`src/rtl/npu_pkg.sv`:
```
// Shared NPU input-path types and constants. Element width comes from `DATA_WIDTH
// (defaults to 8 when the build does not supply it).
`ifndef DATA_WIDTH
`define DATA_WIDTH 8
`endif

package npu_pkg;

  localparam int ELEM_W   = `DATA_WIDTH;
  localparam int IN_N_DEF = 16;
  localparam int IDX_W    = $clog2(IN_N_DEF);

  typedef enum logic [0:0] {
    FILL = 1'b0,
    HOLD = 1'b1
  } loader_state_t;

  // Index width for an n-slot vector; never narrower than one bit
  function automatic int idx_width(input int n);
    return (n > 1) ? $clog2(n) : 1;
  endfunction

endpackage

```
`src/rtl/vec_buffer.sv`:
```
// One IN_N x DW register bank: single-slot writes, whole-bank clear, and zeroing of
// every slot above the written index when a vector is closed early.
module vec_buffer
  import npu_pkg::*;
#(
  parameter int IN_N = 16,
  parameter int DW   = ELEM_W,
  parameter int IW   = idx_width(IN_N)
) (
  input  logic               clk,
  input  logic               rst_n,
  input  logic               clr_i,
  input  logic               we_i,
  input  logic               zfill_i,
  input  logic [IW-1:0]      idx_i,
  input  logic [DW-1:0]      data_i,
  output logic [IN_N*DW-1:0] vec_o
);

  logic [IN_N*DW-1:0] vec_q;
  logic [IN_N*DW-1:0] vec_d;

  // Per-slot next value: clear wins, then the write, then zero-fill above the index
  always_comb begin
    vec_d = vec_q;
    for (int k = 0; k < IN_N; k++) begin
      if (clr_i) begin
        vec_d[k*DW +: DW] = '0;
      end else if (we_i && (int'(idx_i) == k)) begin
        vec_d[k*DW +: DW] = data_i;
      end else if (zfill_i && (k > int'(idx_i))) begin
        vec_d[k*DW +: DW] = '0;
      end else begin
        vec_d[k*DW +: DW] = vec_q[k*DW +: DW];
      end
    end
  end

  // Bank storage
  always_ff @(posedge clk or negedge rst_n) begin
    if (!rst_n) begin
      vec_q <= '0;
    end else begin
      vec_q <= vec_d;
    end
  end

  assign vec_o = vec_q;

endmodule

```
`src/rtl/vec_loader.sv`:
```
// Packs a stream of signed elements into IN_N-element vectors behind a valid/ready pair.
// Define DOUBLE_BUF_EN for ping/pong banks so filling overlaps presentation (no bubble).
module vec_loader
  import npu_pkg::*;
#(
  parameter int IN_N       = 16,
  parameter int DATA_WIDTH = ELEM_W
) (
  input  logic                       clk,
  input  logic                       rst_n,
  input  logic [DATA_WIDTH-1:0]      s_data,
  input  logic                       s_valid,
  input  logic                       s_last,
  output logic                       s_ready,
  output logic [IN_N*DATA_WIDTH-1:0] m_vec,
  output logic                       m_valid,
  input  logic                       m_ready,
  output logic                       err_frame
);

  localparam int            IW       = idx_width(IN_N);
  localparam int            VW       = IN_N * DATA_WIDTH;
  localparam logic [IW-1:0] LAST_IDX = IW'(IN_N - 1);
`ifdef DOUBLE_BUF_EN
  localparam int NBUF = 2;
`else
  localparam int NBUF = 1;
`endif

  loader_state_t   state_q, state_d;
  logic [IW-1:0]   idx_q, idx_d;
  logic [VW-1:0]   m_vec_q, m_vec_d;
  logic            m_valid_q, m_valid_d;
  logic            err_q, err_d;
  logic [NBUF-1:0] full_q, full_d;
  logic [NBUF-1:0] we_s, clr_s, zf_s;
  logic [VW-1:0]   bank_vec_s [NBUF];
  logic            s_ready_s, accept_s, at_end_s, complete_s, hs_s, wr_full_nxt_s;

  // The closing element is not in the bank yet, so the presented vector is built from
  // the bank contents with that element inserted and every higher slot forced to zero.
  function automatic logic [VW-1:0] merge_last(input logic [VW-1:0]         bank,
                                               input logic [IW-1:0]         at,
                                               input logic [DATA_WIDTH-1:0] d);
    logic [VW-1:0] r;
    r = bank;
    for (int k = 0; k < IN_N; k++) begin
      if (k == int'(at)) begin
        r[k*DATA_WIDTH +: DATA_WIDTH] = d;
      end else if (k > int'(at)) begin
        r[k*DATA_WIDTH +: DATA_WIDTH] = '0;
      end else begin
        r[k*DATA_WIDTH +: DATA_WIDTH] = bank[k*DATA_WIDTH +: DATA_WIDTH];
      end
    end
    return r;
  endfunction

  assign accept_s   = s_valid && s_ready_s;
  assign at_end_s   = (idx_q == LAST_IDX);
  assign complete_s = accept_s && (s_last || at_end_s);
  assign hs_s       = m_valid_q && m_ready;

  for (genvar b = 0; b < NBUF; b++) begin : g_buf
    vec_buffer #(
      .IN_N (IN_N),
      .DW   (DATA_WIDTH),
      .IW   (IW)
    ) u_buf (
      .clk     (clk),
      .rst_n   (rst_n),
      .clr_i   (clr_s[b]),
      .we_i    (we_s[b]),
      .zfill_i (zf_s[b]),
      .idx_i   (idx_q),
      .data_i  (s_data),
      .vec_o   (bank_vec_s[b])
    );
  end

`ifdef DOUBLE_BUF_EN
  logic wr_sel_q, wr_sel_d;
  logic rd_sel_q, rd_sel_d;

  // Ping/pong bookkeeping: fill bank wr_sel, present bank rd_sel, queue the other
  always_comb begin
    full_d    = full_q;
    wr_sel_d  = wr_sel_q;
    rd_sel_d  = rd_sel_q;
    m_vec_d   = m_vec_q;
    m_valid_d = m_valid_q;
    we_s      = '0;
    zf_s      = '0;
    clr_s     = '0;
    we_s[wr_sel_q]  = accept_s;
    zf_s[wr_sel_q]  = complete_s;
    clr_s[rd_sel_q] = hs_s;
    if (hs_s) begin
      full_d[rd_sel_q] = 1'b0;
    end else begin
      full_d[rd_sel_q] = full_q[rd_sel_q];
    end
    if (complete_s) begin
      full_d[wr_sel_q] = 1'b1;
      wr_sel_d         = ~wr_sel_q;
    end else begin
      wr_sel_d = wr_sel_q;
    end
    if (complete_s && (!m_valid_q || hs_s)) begin
      m_vec_d   = merge_last(bank_vec_s[wr_sel_q], idx_q, s_data);
      m_valid_d = 1'b1;
      rd_sel_d  = wr_sel_q;
    end else if (hs_s && full_q[~rd_sel_q]) begin
      m_vec_d   = bank_vec_s[~rd_sel_q];
      m_valid_d = 1'b1;
      rd_sel_d  = ~rd_sel_q;
    end else if (hs_s) begin
      m_valid_d = 1'b0;
    end else begin
      m_valid_d = m_valid_q;
    end
    wr_full_nxt_s = full_d[wr_sel_d];
  end

  // Bank selectors
  always_ff @(posedge clk or negedge rst_n) begin
    if (!rst_n) begin
      wr_sel_q <= 1'b0;
      rd_sel_q <= 1'b0;
    end else begin
      wr_sel_q <= wr_sel_d;
      rd_sel_q <= rd_sel_d;
    end
  end
`else
  // Single bank: present on completion, clear the bank on the consumer handshake
  always_comb begin
    we_s  = accept_s;
    zf_s  = complete_s;
    clr_s = hs_s;
    if (complete_s) begin
      full_d    = 1'b1;
      m_vec_d   = merge_last(bank_vec_s[0], idx_q, s_data);
      m_valid_d = 1'b1;
    end else if (hs_s) begin
      full_d    = 1'b0;
      m_vec_d   = m_vec_q;
      m_valid_d = 1'b0;
    end else begin
      full_d    = full_q;
      m_vec_d   = m_vec_q;
      m_valid_d = m_valid_q;
    end
    wr_full_nxt_s = full_d[0];
  end
`endif

  // Write index and framing-error detection
  always_comb begin
    if (complete_s) begin
      idx_d = '0;
    end else if (accept_s) begin
      idx_d = idx_q + IW'(1);
    end else begin
      idx_d = idx_q;
    end
    err_d = accept_s && (s_last != at_end_s);
  end

  // FSM next state: HOLD once no bank is free to fill
  always_comb begin
    state_d = state_q;
    case (state_q)
      FILL:    state_d = (complete_s && wr_full_nxt_s) ? HOLD : FILL;
      HOLD:    state_d = hs_s ? FILL : HOLD;
      default: state_d = FILL;
    endcase
  end

  // FSM outputs
  always_comb begin
    s_ready_s = 1'b0;
    case (state_q)
      FILL:    s_ready_s = 1'b1;
      HOLD:    s_ready_s = 1'b0;
      default: s_ready_s = 1'b0;
    endcase
  end

  // FSM state register
  always_ff @(posedge clk or negedge rst_n) begin
    if (!rst_n) begin
      state_q <= FILL;
    end else begin
      state_q <= state_d;
    end
  end

  // Datapath and output registers
  always_ff @(posedge clk or negedge rst_n) begin
    if (!rst_n) begin
      idx_q     <= '0;
      m_vec_q   <= '0;
      m_valid_q <= 1'b0;
      err_q     <= 1'b0;
      full_q    <= '0;
    end else begin
      idx_q     <= idx_d;
      m_vec_q   <= m_vec_d;
      m_valid_q <= m_valid_d;
      err_q     <= err_d;
      full_q    <= full_d;
    end
  end

  assign s_ready   = s_ready_s;
  assign m_vec     = m_vec_q;
  assign m_valid   = m_valid_q;
  assign err_frame = err_q;

endmodule

```
`config.mk`:
```
export PLATFORM = ihp-sg13g2
export DESIGN_NAME = vec_loader
export DESIGN_NICKNAME = d
export VERILOG_FILES = /design/src/rtl/npu_pkg.sv /design/src/rtl/vec_buffer.sv /design/src/rtl/vec_loader.sv
export SDC_FILE = /design/constraint.sdc
export NUM_CORES = 1
export LEC_CHECK = 0
export ABC_CLOCK_PERIOD_IN_PS = 2900
export BUFFER_PORTS_ARGS = -buffer_cell sg13g2_buf_2
export CORE_MARGIN = 35
export CORE_UTILIZATION = 60
export DETAILED_ROUTE_END_ITERATION = 7
export PLACE_DENSITY_LB_ADDON = 0.3
export SLEW_MARGIN = 40
export SYNTH_ARGS = -nofsm -noshare
export SYNTH_HDL_FRONTEND = slang
export SYNTH_SLANG_ARGS = --single-unit
```
`constraint.sdc`:
```
create_clock -name clk -period 2.9 [get_ports clk]
set_clock_uncertainty 0.15 [all_clocks]
set_input_delay 0.58 -clock clk [delete_from_list [all_inputs] [get_ports clk]]
set_output_delay 0.58 -clock clk [all_outputs]
set_load 0.01 [all_outputs]
```
# Yosys cells after proc, flatten, opt, wreduce, memory -nomap -nowiden
# Index checks and enable logic that the tools add are counted.
dict set report totals {
  romBits 0
  ramBits 0
  mem_count 0
  ff_bits 264
  latchBits 0
  inputBits 13
}
dict set report classes {
  n_mux 88
  order_cmp 15
  bitwise_logic 1
  div_mod_pow 0
  n_mul 0
  n_eq_ne 32
  shifts 0
  n_addsub 1
  n_reduce_logical 56
}
# operator count
set ops {}
lappend ops {{2-to-1 mux 8 bit} 78}
lappend ops {{nonzero test 3 bit} 15}
lappend ops {{== test 4 bit (second input constant)} 9}
lappend ops {{logical AND 1 bit} 36}
lappend ops {{== test 4 bit (first input constant)} 8}
lappend ops {{greater-than comparator 4 bit (first input constant)} 8}
lappend ops {{== test 3 x 4 -> 1 bit (first input constant)} 4}
lappend ops {{== test 4 x 3 -> 1 bit (second input constant)} 4}
lappend ops {{greater-than comparator 3 x 4 -> 1 bit (first input constant)} 4}
lappend ops {{== test 2 x 4 -> 1 bit (first input constant)} 2}
lappend ops {{== test 4 x 2 -> 1 bit (second input constant)} 2}
lappend ops {{greater-than comparator 2 x 4 -> 1 bit (first input constant)} 2}
lappend ops {{2-to-1 mux 4 bit} 2}
lappend ops {{2-to-1 mux 1 bit} 6}
lappend ops {{nonzero test 2 bit} 3}
lappend ops {{adder 4 x 1 -> 4 bit (second input constant)} 1}
lappend ops {{== test 1 x 4 -> 1 bit (first input constant)} 1}
lappend ops {{== test 4 x 1 -> 1 bit (second input constant)} 1}
lappend ops {{greater-than comparator 1 x 4 -> 1 bit (first input constant)} 1}
lappend ops {{zero test 4 bit} 1}
lappend ops {{case mux 1 bit (2 select lines)} 2}
lappend ops {{logical OR 1 bit} 1}
lappend ops {{inequality test 1 bit} 1}
lappend ops {{NOT 1 bit} 1}

# Logic depth before layout (Yosys ltp)
# Gate-level depths: netlist of run 1.
dict set report logic_depth {
  word_depth 8
  ltp_mapped 8
  depth_no_buf 4
}

# By module
# From an unflattened synthesis of run 1, not the netlist that was laid out.
dict set report unflattened {
  cells_unflattened 1331
  area_unflattened_um2 24031.4
}
# mod area_each_um2 cells_per_inst n_inst
set by_module_without_submodules {}
lappend by_module_without_submodules {vec_loader 13307.1 783 1}
lappend by_module_without_submodules {vec_buffer 10724.3 548 1}

# Worst setup path after synthesis of run 1
# No wires, ideal clock.
dict set report synth_path {
  path_type {in2reg}
  from {in s_valid}
  to {reg g_buf[0].u_buf.vec_q[40]}
  path_slack_ns 1.369
  cell_stages 7
  n_path_buf 3
  t_required_ns 2.631
  arrival_ns 1.262
  path_cell_list {nor2b_2 buf_4 nand3_1 buf_4 and3_1 buf_2 a21o_1}
}
dict set report synth_between {
  elab_chain_len 4
  word_cells_on_any_way 7
  cone_classes {mux: 2; reduce/logical: 5}
}
# item line
set synth_rtl {}
lappend synth_rtl {{from (decl)} vec_loader.sv:12} ;# input logic s_valid,
lappend synth_rtl {{logical AND 1 bit (*)} vec_loader.sv:59} ;# assign accept_s = s_valid && s_ready_s;
lappend synth_rtl {{logical AND 1 bit (on tied branches)} {vec_buffer.sv:29, vec_loader.sv:61}}
lappend synth_rtl {{2-to-1 mux 8 bit or logical AND 1 bit (tied branches)} {vec_buffer.sv:29, vec_buffer.sv:31}}
lappend synth_rtl {{2-to-1 mux 8 bit or nonzero test 3 bit (tied branches)} n/a}
lappend synth_rtl {{to (signal assigned)} vec_buffer.sv:44} ;# vec_q <= vec_d;
lappend synth_rtl {{to (decl)} vec_buffer.sv:20} ;# logic [IN_N*DW-1:0] vec_q;
# Every way passes the cells marked *; elsewhere a longest branch is shown, timed or not.
# A chain may end at the register's enable or synchronous reset.

# Worst setup path in the final report of run 1
dict set report layout_path {
  from {reg idx_q[2]}
  to {reg m_vec_q[79] (netlist: m_vec[79])}
}
dict set report layout_between {
  elab_chain_len 3
  word_cells_on_any_way 7
  cone_classes {order compare: 1; eq/ne: 2; mux: 2; reduce/logical: 2}
}
# item line
set layout_rtl {}
lappend layout_rtl {{from (decl)} vec_loader.sv:31} ;# logic [IW-1:0] idx_q, idx_d;
lappend layout_rtl {{from (signal assigned)} vec_loader.sv:208} ;# idx_q <= idx_d;
lappend layout_rtl {{greater-than comparator 4 bit or == test 4 bit (tied branches)} {vec_loader.sv:50, vec_loader.sv:60}}
lappend layout_rtl {{2-to-1 mux 8 bit or logical OR 1 bit (tied branches)} {vec_loader.sv:50, vec_loader.sv:61}}
lappend layout_rtl {{2-to-1 mux 8 bit or logical AND 1 bit (tied branches)} {vec_loader.sv:48, vec_loader.sv:61}}
lappend layout_rtl {{to (signal assigned)} vec_loader.sv:209} ;# m_vec_q <= m_vec_d;
lappend layout_rtl {{to (decl)} vec_loader.sv:32} ;# logic [VW-1:0] m_vec_q, m_vec_d;
# Several ways; a longest one is shown, not always the timed one.

==> results.toml, run 1 <==
[outcome]
status = "finished clean"

[synth]
synthMuxAreaShare_pct = 3.43
yosysWarnings = 1
syn_area_mm2 = 0.0222
synth-compound-area-share_pct = 18.5
synth_area_per_cell_um2 = 17.9
yosys.area_share.simple_pct = 15.6
netlist_instances = 1241
syn_nets = 1254
synth_comb_area_leader = "compound AO/OA/AOI/OAI gates"
seq_area_frac_synth_pct = 56.2
yosys_register_bits = 255
synthXorXnorAreaFrac_pct = 0.0653
ys_types = 35

[critical_path]
worstRegToRegCells = 8
cp.required_ps = 2900
crit_path_start_kind = "flop"
crit_slowest_cell = "o21ai_1"
r2r_start = "idx_q[2]"
critPathArrivalTime_ps = 1850
crit_top_cell = "o21ai_1"
crit_family = "buffers and inverters"
rrSetupSlack_ps = 1060
crit_path_start = "idx_q[2]"
path_buf_inv = 4
critPathMaxFanout = 8
timing.rr.end = "m_vec[79]"
endpoint_kind = "flop"
critPathMaxStageDelay_ps = 370
worstPathCellList = "and4_1 -> o21ai_1 -> buf_2 -> buf_8 -> buf_4 -> buf_1 -> nand2_1 -> o21ai_1"
worstSetupPathType = "flop to flop"

[cells_and_area]
fill_cells = 1626
fin_cells = 1489
syn_to_final_growth_pct = 14.1
finalNetCount = 1503
antenna_cells = 0
layout-drive-gt1-share_pct = 14.7
final_core_util_pct = 69.9

[placement]
dp.cells = 1447
io_buffers = 143
globalplace.congestion = 0.529
dp_hpwl_mm = 37.2

[timing]
max_freq_mhz = 543
tightestPinTransition_ps = 454
rsz0062_at_grt = "no"
drv_slew = 0
drv_fanout = 0
finalSetupViolCount = 0
layout_min_cycle_time_ps = 1840
period_share_pct = 63.5
slew_headroom_pct = 81.9
hold_viol = 0
finalSetupTns_ps = 0

[global_routing]
grt_overflow = 0
grt_pass1_vias = 10100
grt_usage_pct = 9.06
antenna_found_initial = 0
grt_pass1_wl_mm = 74.1
grt_max_degree = 9

[floorplan]
rows = 50
core_area_mm2 = 0.0363
n_tap_cell = 0
ios = 144
dieHeight_um = 262
die_w_um = 262
dieArea_mm2 = 0.0689
initial_utilization_pct = 61.3

[min_path]
hp-start = "m_vec[51]"
hold_path.class = "flop to flop"
min_to = "m_vec[51]"
whs_path_depth = 2

[job]
drv_cap = 0

[cts]
clkLatencyLatePin_ps = 290
cts_made_buffers = 41
holdBufCountCts = 0
path_clk_slew_ps = 20
cts_htree_levels = 3
cts_tree = "built"
root_buffer = "buf_8"
clock_path_buffers = 3
post_cts_resized = 0
cts_sinks = 255
postCtsSetupBuffers = 0

[detailed_routing]
drt-pass1-iter-count = 5
wirelength_mm = 48.7
drc = 0
vias = 10000
wl_per_cell_um = 32.7
detail-route-antenna-nets = 0
drt_iter0_markers = 561
via_per_inst = 6.72

[power]
total_leakage_power_nw = 853
ir_drop_mv = 6.37
power_density_mw_per_mm2 = 416
[cell usage after synthesis]
| library cell | count | area (um2) |
|---|---|---|
| a22oi_1 | 56 | 608 |
| inv_1 | 29 | 158 |
| or4_1 | 1 | 14.5 |
| or2_1 | 3 | 27.2 |
| nand4_1 | 8 | 87.1 |
| a21oi_1 | 57 | 517 |
| mux2_1 | 42 | 762 |
| nand2_1 | 162 | 1180 |
| nand2b_1 | 6 | 54.4 |
| nor3_2 | 7 | 114 |
| nand3_1 | 49 | 445 |
| a221oi_1 | 16 | 232 |
| nor2b_1 | 22 | 200 |
| and4_1 | 1 | 14.5 |
| nand2b_2 | 1 | 14.5 |
| nand2_2 | 3 | 32.7 |
| nor2b_2 | 1 | 12.7 |
| nand3b_1 | 2 | 25.4 |
| buf_2 | 47 | 426 |
| or3_1 | 3 | 38.1 |
| buf_1 | 46 | 334 |
| o21ai_1 | 130 | 1180 |
| buf_8 | 6 | 142 |
| xnor2_1 | 1 | 14.5 |
| a21o_1 | 120 | 1520 |
| nor2_1 | 94 | 682 |
| dfrbpq_1 | 255 | 12500 |
| buf_16 | 1 | 45.4 |
| nor3_1 | 16 | 145 |
| a21oi_2 | 3 | 43.5 |
| buf_4 | 20 | 290 |
| nor4_2 | 2 | 43.5 |
| nor2_2 | 5 | 54.4 |
| and2_1 | 14 | 127 |
| and3_1 | 12 | 152 |
[cells in the final DEF (no fill, tap or decap), drive strengths merged]
master / count
buf: 367
dfrbpq: 255
nand2: 165
o21ai: 130
a21o: 120
nor2: 99
a21oi: 60
a22oi: 56
nand3: 49
mux2: 42
inv: 30
nor2b: 23
nor3: 23
a221oi: 16
and2: 14
and3: 12
nand4: 8
nand2b: 7
or2: 3
or3: 3
nand3b: 2
nor4: 2
and4: 1
xnor2: 1
or4: 1
[flip-flops by register name, indices dropped and copies added (netlist names)]
| signal | flops |
|---|---|
| g_buf.u_buf.vec_o | 120 |
| m_valid | 1 |
| idx_q | 4 |
| state_q | 1 |
| m_vec | 128 |
| err_frame | 1 |
[metal layers]
metal   routed length, um  vias to the layer above  GRT usage, %  share of wire, %
Metal5                 36                        -             0             0.074
Metal4               2400                        2         0.345               4.9
Metal3              21400                      343          14.2                44
Metal2              24800                     4664          22.6                51
Metal1                  -                     4999             -                 -
[how the worst max path moves through the flow]
stage / depth (start not counted) / slack (ps) / end
floorplan: 7 / 1370 / g_buf[0].u_buf.vec_o[40]
global placement: 8 / 910 / g_buf[0].u_buf.vec_o[36]
detailed placement: 8 / 800 / m_vec[79]
CTS: 8 / 1050 / m_vec[79]
global route: 8 / 910 / m_vec[79]
finish: 8 / 1060 / m_vec[79]
[kinds of logic (layout without fill, tap and decap cells)]
kind of cell | count (synthesis) | in the layout
buf+inv | 149 | 397
flops | 255 | 255
compound gates | 382 | 382
mux | 42 | 42
xor+xnor | 1 | 1
simple gates | 412 | 412
[power breakdown]
part / internal [mW] / switching (mW)
registers: 5.55 / 0.199
clock network: 1.83 / 0.968
logic: 0.747 / 1.27
total: 8.12 / 2.44
[final cells by class]
type	count	area, um2	share of cell area, %
flip-flops and latches	255	12500	49.3
clock inverters	1	5.44	0.0215
clock buffers	41	1660	6.56
multi-input cells	837	8340	32.9
inverters	29	158	0.622
repair buffers	326	2700	10.6
[per-stage QoR]
step	total power [mW]	instance area (um2)	hold slack (ps)	setup slack, ps
2_1_floorplan	7.17	22200	126	1370
3_3_place_gp	7.73	23700	122	906
3_5_place_dp	7.78	23700	126	800
4_1_cts	10.6	25400	133	1050
5_1_grt	10.9	25400	145	913
6_report	10.6	25400	130	1060
[worst register-to-register path: cells and delay by family, from the launching register on]
family / cells / stage delay [ps]
buffers and inverters: 4 / 650
AOI/OAI and AO/OA: 2 / 430
DFF: 1 / 230
and+or+nand+nor: 2 / 260
No activity file was read; power rests on OpenSTA's default activity.
==> run 2, diff against run 1 <==
- ABC_CLOCK_PERIOD_IN_PS: 2900 -> 1500
- CORE_UTILIZATION: 60 -> 53
- clock period: 2.9 -> 1.5 ns (I/O delays scaled with it)
==> run 2 against run 1 <==
Final area is 4.2% higher. Count of clock-buffer cells in the layout stayed put. Core utilization is 5.4 points lower. First-iteration DRC count is 3.4% higher. Non-clock buffer count is 63 higher. Fmax is 25% higher. Register-to-register slack worse by 1000 ps. Critical path type unchanged. Largest power group unchanged.
==> results.toml, run 2 (synthesized netlist as in run 1, its figures left out) <==
[outcome]
status = "finished clean"

[cts]
clock_path_buffers = 3
path_clk_slew_ps = 30
cts_made_buffers = 41
root_buffer = "buf_8"
clkLatencyLatePin_ps = 300
cts_tree = "built"
cts_htree_levels = 3
cts_sinks = 255

[critical_path]
critPathArrivalTime_ps = 1470
crit_path_start_kind = "flop"
crit_slowest_cell = "nor2b_1"
critPathMaxFanout = 8
cp.required_ps = 1500
crit_top_cell = "buf_1"
endpoint_kind = "flop"
worstPathCellList = "nor2b_1 -> buf_1 -> buf_1 -> a221oi_1 -> o21ai_1"
worstSetupPathType = "flop to flop"
worstRegToRegCells = 5
critPathMaxStageDelay_ps = 270

[placement]
preCtsSetupSlack_ps = 13.8
dp_hpwl_mm = 39.0
io_buffers = 143
globalplace.congestion = 0.531
placed_area_mm2 = 0.0247

[global_routing]
grt_overflow = 0
grt_max_degree = 9
grt_pass1_wl_mm = 76.1
antenna_found_initial = 0
grt_usage_pct = 8.54
grt_pass1_vias = 10400

[floorplan]
dieHeight_um = 275
die_w_um = 275
n_tap_cell = 0
initial_utilization_pct = 54.3
dieArea_mm2 = 0.0755
core_area_mm2 = 0.0410
rows = 53
ios = 144

[timing]
slew_headroom_pct = 87.8
rsz0062_at_grt = "yes"
whs_ps = 127
setup_slack_ps = 30.0
layout_min_cycle_time_ps = 1470
period_share_pct = 98.0
finalSetupViolCount = 0
max_freq_mhz = 680
tightestPinTransition_ps = 306
finalSetupTns_ps = 0
hold_viol = 0
drv_slew = 0
drv_fanout = 0

[power]
power_density_mw_per_mm2 = 791
ir_drop_mv = 8.12
total_leakage_power_nw = 1090

[detailed_routing]
drc = 0
drt_iter0_markers = 580
detail-route-antenna-nets = 0
vias = 10200
via_per_inst = 6.56
drt-pass1-iter-count = 5
wl_per_cell_um = 32.4
wirelength_mm = 50.3

[min_path]
whs_path_depth = 2
hold_path.class = "flop to flop"

[cells_and_area]
finish.instance_area_mm2 = 0.0264
final_common_cell = "dfrbpq_1"
largest_reg_flops = 128
antenna_cells = 0
finalNetCount = 1566
regArea_mm2 = 0.0125
fill_cells = 1973
layout-drive-gt1-share_pct = 19.5
final_core_util_pct = 64.5
syn_to_final_growth_pct = 18.9
multi_input_area_mm2 = 0.00837
layout_common_cells = "254 x dfrbpq_1, 192 x buf_2, 161 x nand2_1, 154 x buf_1, 130 x o21ai_1"

[job]
drv_cap = 0
==> run 2: routing by layer <==
metal   up-vias  global-route usage [%]  part of all wire [%]  wire [um]
Metal1     5129                       -                     -          -
Metal2     4777                    21.0                    51      25500
Metal3      275                    13.8                    45      22800
Metal4        2                  0.0279                   3.9       1940
Metal5        -                       0                0.0060          3
==> run 2: final cells by class <==
cell class,count,share of cell area (%)
Sequential cell,255,47.3
Clock inverter,1,0.0206
Clock buffer,41,6.30
Multi-Input combinational cell,837,31.7
Timing Repair Buffer,389,14.2
Inverter,29,0.597
==> run 2: final timing paths <==
path / startpoint / slack [ps] / endpoint
worst max-delay path: idx_q[1] / 30 / m_vec[84]
worst min-delay path: m_vec[25] / 130 / m_vec[25]
worst max register to register: idx_q[1] / 30 / m_vec[84]
worst min register to register: m_vec[25] / 130 / m_vec[25]
max in group asynchronous: rst_n / 620 / g_buf[0].u_buf.vec_o[41]
min in group asynchronous: rst_n / 160 / m_vec[44]
==> run 2: timing repair <==
action,in CTS,in global routing
hold buffers,1,0
setup buffers,0,3
resized for setup,0,10
setup endpoints to repair,0,82
endpoints found under the hold margin,1,0
==> run 2: where the power goes <==
part | switching (mW) | internal, mW
combinational | 2.54 | 1.79
clock | 1.91 | 3.54
sequential | 0.423 | 10.7
total | 4.87 | 16.0
==> run 2: metrics by stage <==
| stage | cells | total power [mW] |
|---|---|---|
| finish | 1552 | 20.9 |
| floorplan | 1241 | 13.9 |
| global route | 1552 | 21.7 |
| detailed placement | 1506 | 15.5 |
| CTS | 1549 | 20.9 |
| global placement | 1506 | 15.4 |
==> run 2: worst max-delay path, delay by kind of cell, from the launching register on <==
| family | cells | cell delay, ps |
|---|---|---|
| compound gates | 2 | 270 |
| buf+inv | 2 | 370 |
| simple gates | 1 | 270 |
| flops | 1 | 260 |
==> run 3, diff against run 2 <==
- ABC_CLOCK_PERIOD_IN_PS: 1500 -> 1900
- CORE_UTILIZATION: 53 -> 60
- clock period: 1.5 -> 1.9 ns (I/O delays scaled with it)
==> run 3 against run 2 <==
Core utilization increased by 6.0 points. Critical path depth increased by 1. Final area decreased by 3.2%. Wire length decreased by 0.97%. First-iteration DRC count increased by 8.3%. Power decreased by 22%. Non-clock buffer count decreased by 42. Largest cell class unchanged. Via count decreased by 0.20%. Register-to-register slack improved by 220 ps. Worst setup slack improved by 220 ps. Fmax decreased by 11%.
==> results.toml, run 3 (synthesized netlist as in run 1, its figures left out) <==
[detailed_routing]
drc = 0
wl_per_cell_um = 33.0
detail-route-antenna-nets = 0
drt-pass1-iter-count = 5
drt_iter0_markers = 628
wirelength_mm = 49.8
vias = 10200
via_per_inst = 6.73

[floorplan]
ios = 144
dieArea_mm2 = 0.0689
core_area_mm2 = 0.0363
dieHeight_um = 262
die_w_um = 262
n_tap_cell = 0
initial_utilization_pct = 61.3
rows = 50

[min_path]
hold_path.class = "primary input to flop"
whs_path_depth = 2
hp-start = "m_ready"

[cells_and_area]
final_common_cell = "dfrbpq_1"
antenna_cells = 0
layout_common_cells = "255 x dfrbpq_1, 177 x buf_2, 163 x buf_1, 162 x nand2_1, 130 x o21ai_1"
fill_cells = 1615
largest_reg_flops = 128
multi_input_area_mm2 = 0.00834
regArea_mm2 = 0.0125
final_core_util_pct = 70.5
finalNetCount = 1524
syn_to_final_growth_pct = 15.1
layout-drive-gt1-share_pct = 16.4

[power]
p_comb_share_pct = 19.2
p_seq_share_pct = 54.2
p_int_mw = 12.4
p_switching_mw = 3.81
power_frac_clock_pct = 26.6
power_density_mw_per_mm2 = 634
ir_drop_mv = 7.24
total_power_mw = 16.2
total_leakage_power_nw = 838
switching_share_pct = 23.5

[cts]
holdBufCountCts = 0
cts_htree_levels = 3
root_buffer = "buf_8"
cts_sinks = 255
clkLatencyLatePin_ps = 290
clock_path_buffers = 3
postCtsSetupBuffers = 0
cts_tree = "built"
cts_made_buffers = 41
path_clk_slew_ps = 30
post_cts_resized = 0

[timing]
slew_headroom_pct = 85.0
whs_ps = 93.9
period_share_pct = 86.6
drv_fanout = 0
tightestPinTransition_ps = 376
hold_viol = 0
finalSetupViolCount = 0
finalSetupTns_ps = 0
drv_slew = 0
rsz0062_at_grt = "no"
layout_min_cycle_time_ps = 1650
setup_slack_ps = 255
max_freq_mhz = 608

[outcome]
status = "finished clean"

[global_routing]
grt_overflow = 0
grt_pass1_wl_mm = 74.8
grt_max_degree = 9
antenna_found_initial = 0
grt_usage_pct = 9.23
grt_pass1_vias = 10200

[critical_path]
cp.required_ps = 1920
worstRegToRegCells = 6
crit_path_start_kind = "flop"
critPathArrivalTime_ps = 1670
worstSetupPathType = "flop to flop"
crit_path_start = "idx_q[2]"
r2r_start = "idx_q[2]"
critPathMaxFanout = 8
endpoint_kind = "flop"

[placement]
io_buffers = 143
preCtsSetupSlack_ps = 202
dp_hpwl_mm = 37.8
globalplace.congestion = 0.524

[job]
drv_cap = 0
-- run 3: final timing paths --
kind / end / slack (ps)
max in group asynchronous: m_vec[78] / 830
hold / removal: m_valid / 90
min in group asynchronous: m_vec[23] / 350
setup / recovery: g_buf[0].u_buf.vec_o[95] / 250
hold reg to reg: m_vec[56] / 130
setup reg to reg: g_buf[0].u_buf.vec_o[95] / 250
-- run 3: per-layer routing --
| metal | up-vias | track usage [%] | routed length (um) |
|---|---|---|---|
| Metal5 | - | 0 | 48 |
| Metal1 | 5037 | - | - |
| Metal4 | 7 | 0.376 | 2600 |
| Metal3 | 382 | 14.1 | 21500 |
| Metal2 | 4737 | 23.4 | 25600 |
-- run 3: metrics by stage --
stage | area (um2) | instances
2_1_floorplan | 22200 | 1241
3_3_place_gp | 23900 | 1468
3_5_place_dp | 23900 | 1468
4_1_cts | 25600 | 1510
5_1_grt | 25600 | 1510
6_report | 25600 | 1510
-- run 3: worst max-delay path, stage by stage (launching register included) --
cell and delay [ps]:
dfrbpq_1 240, buf_2 150, buf_1 170, nor2b_1 230
nand3_1 350, nor2_1 140, a21o_1 100
-- run 3: power by group through the flow --
stage	Combinational, mW	Sequential, mW	Clock (mW)
floorplan	2.11	8.83	0
global placement	3.01	8.84	0
detailed placement	3.07	8.85	0
CTS	3.10	8.80	4.31
global route	3.42	8.87	4.52
finish	3.12	8.80	4.32
-- run 3: area by class of cell --
type                    count  area share (%)
repair buffers            347            11.5
inverters                  29           0.617
flip-flops and latches    255            48.8
clock inverters             1          0.0213
multi-input cells         837            32.6
clock buffers              41            6.50
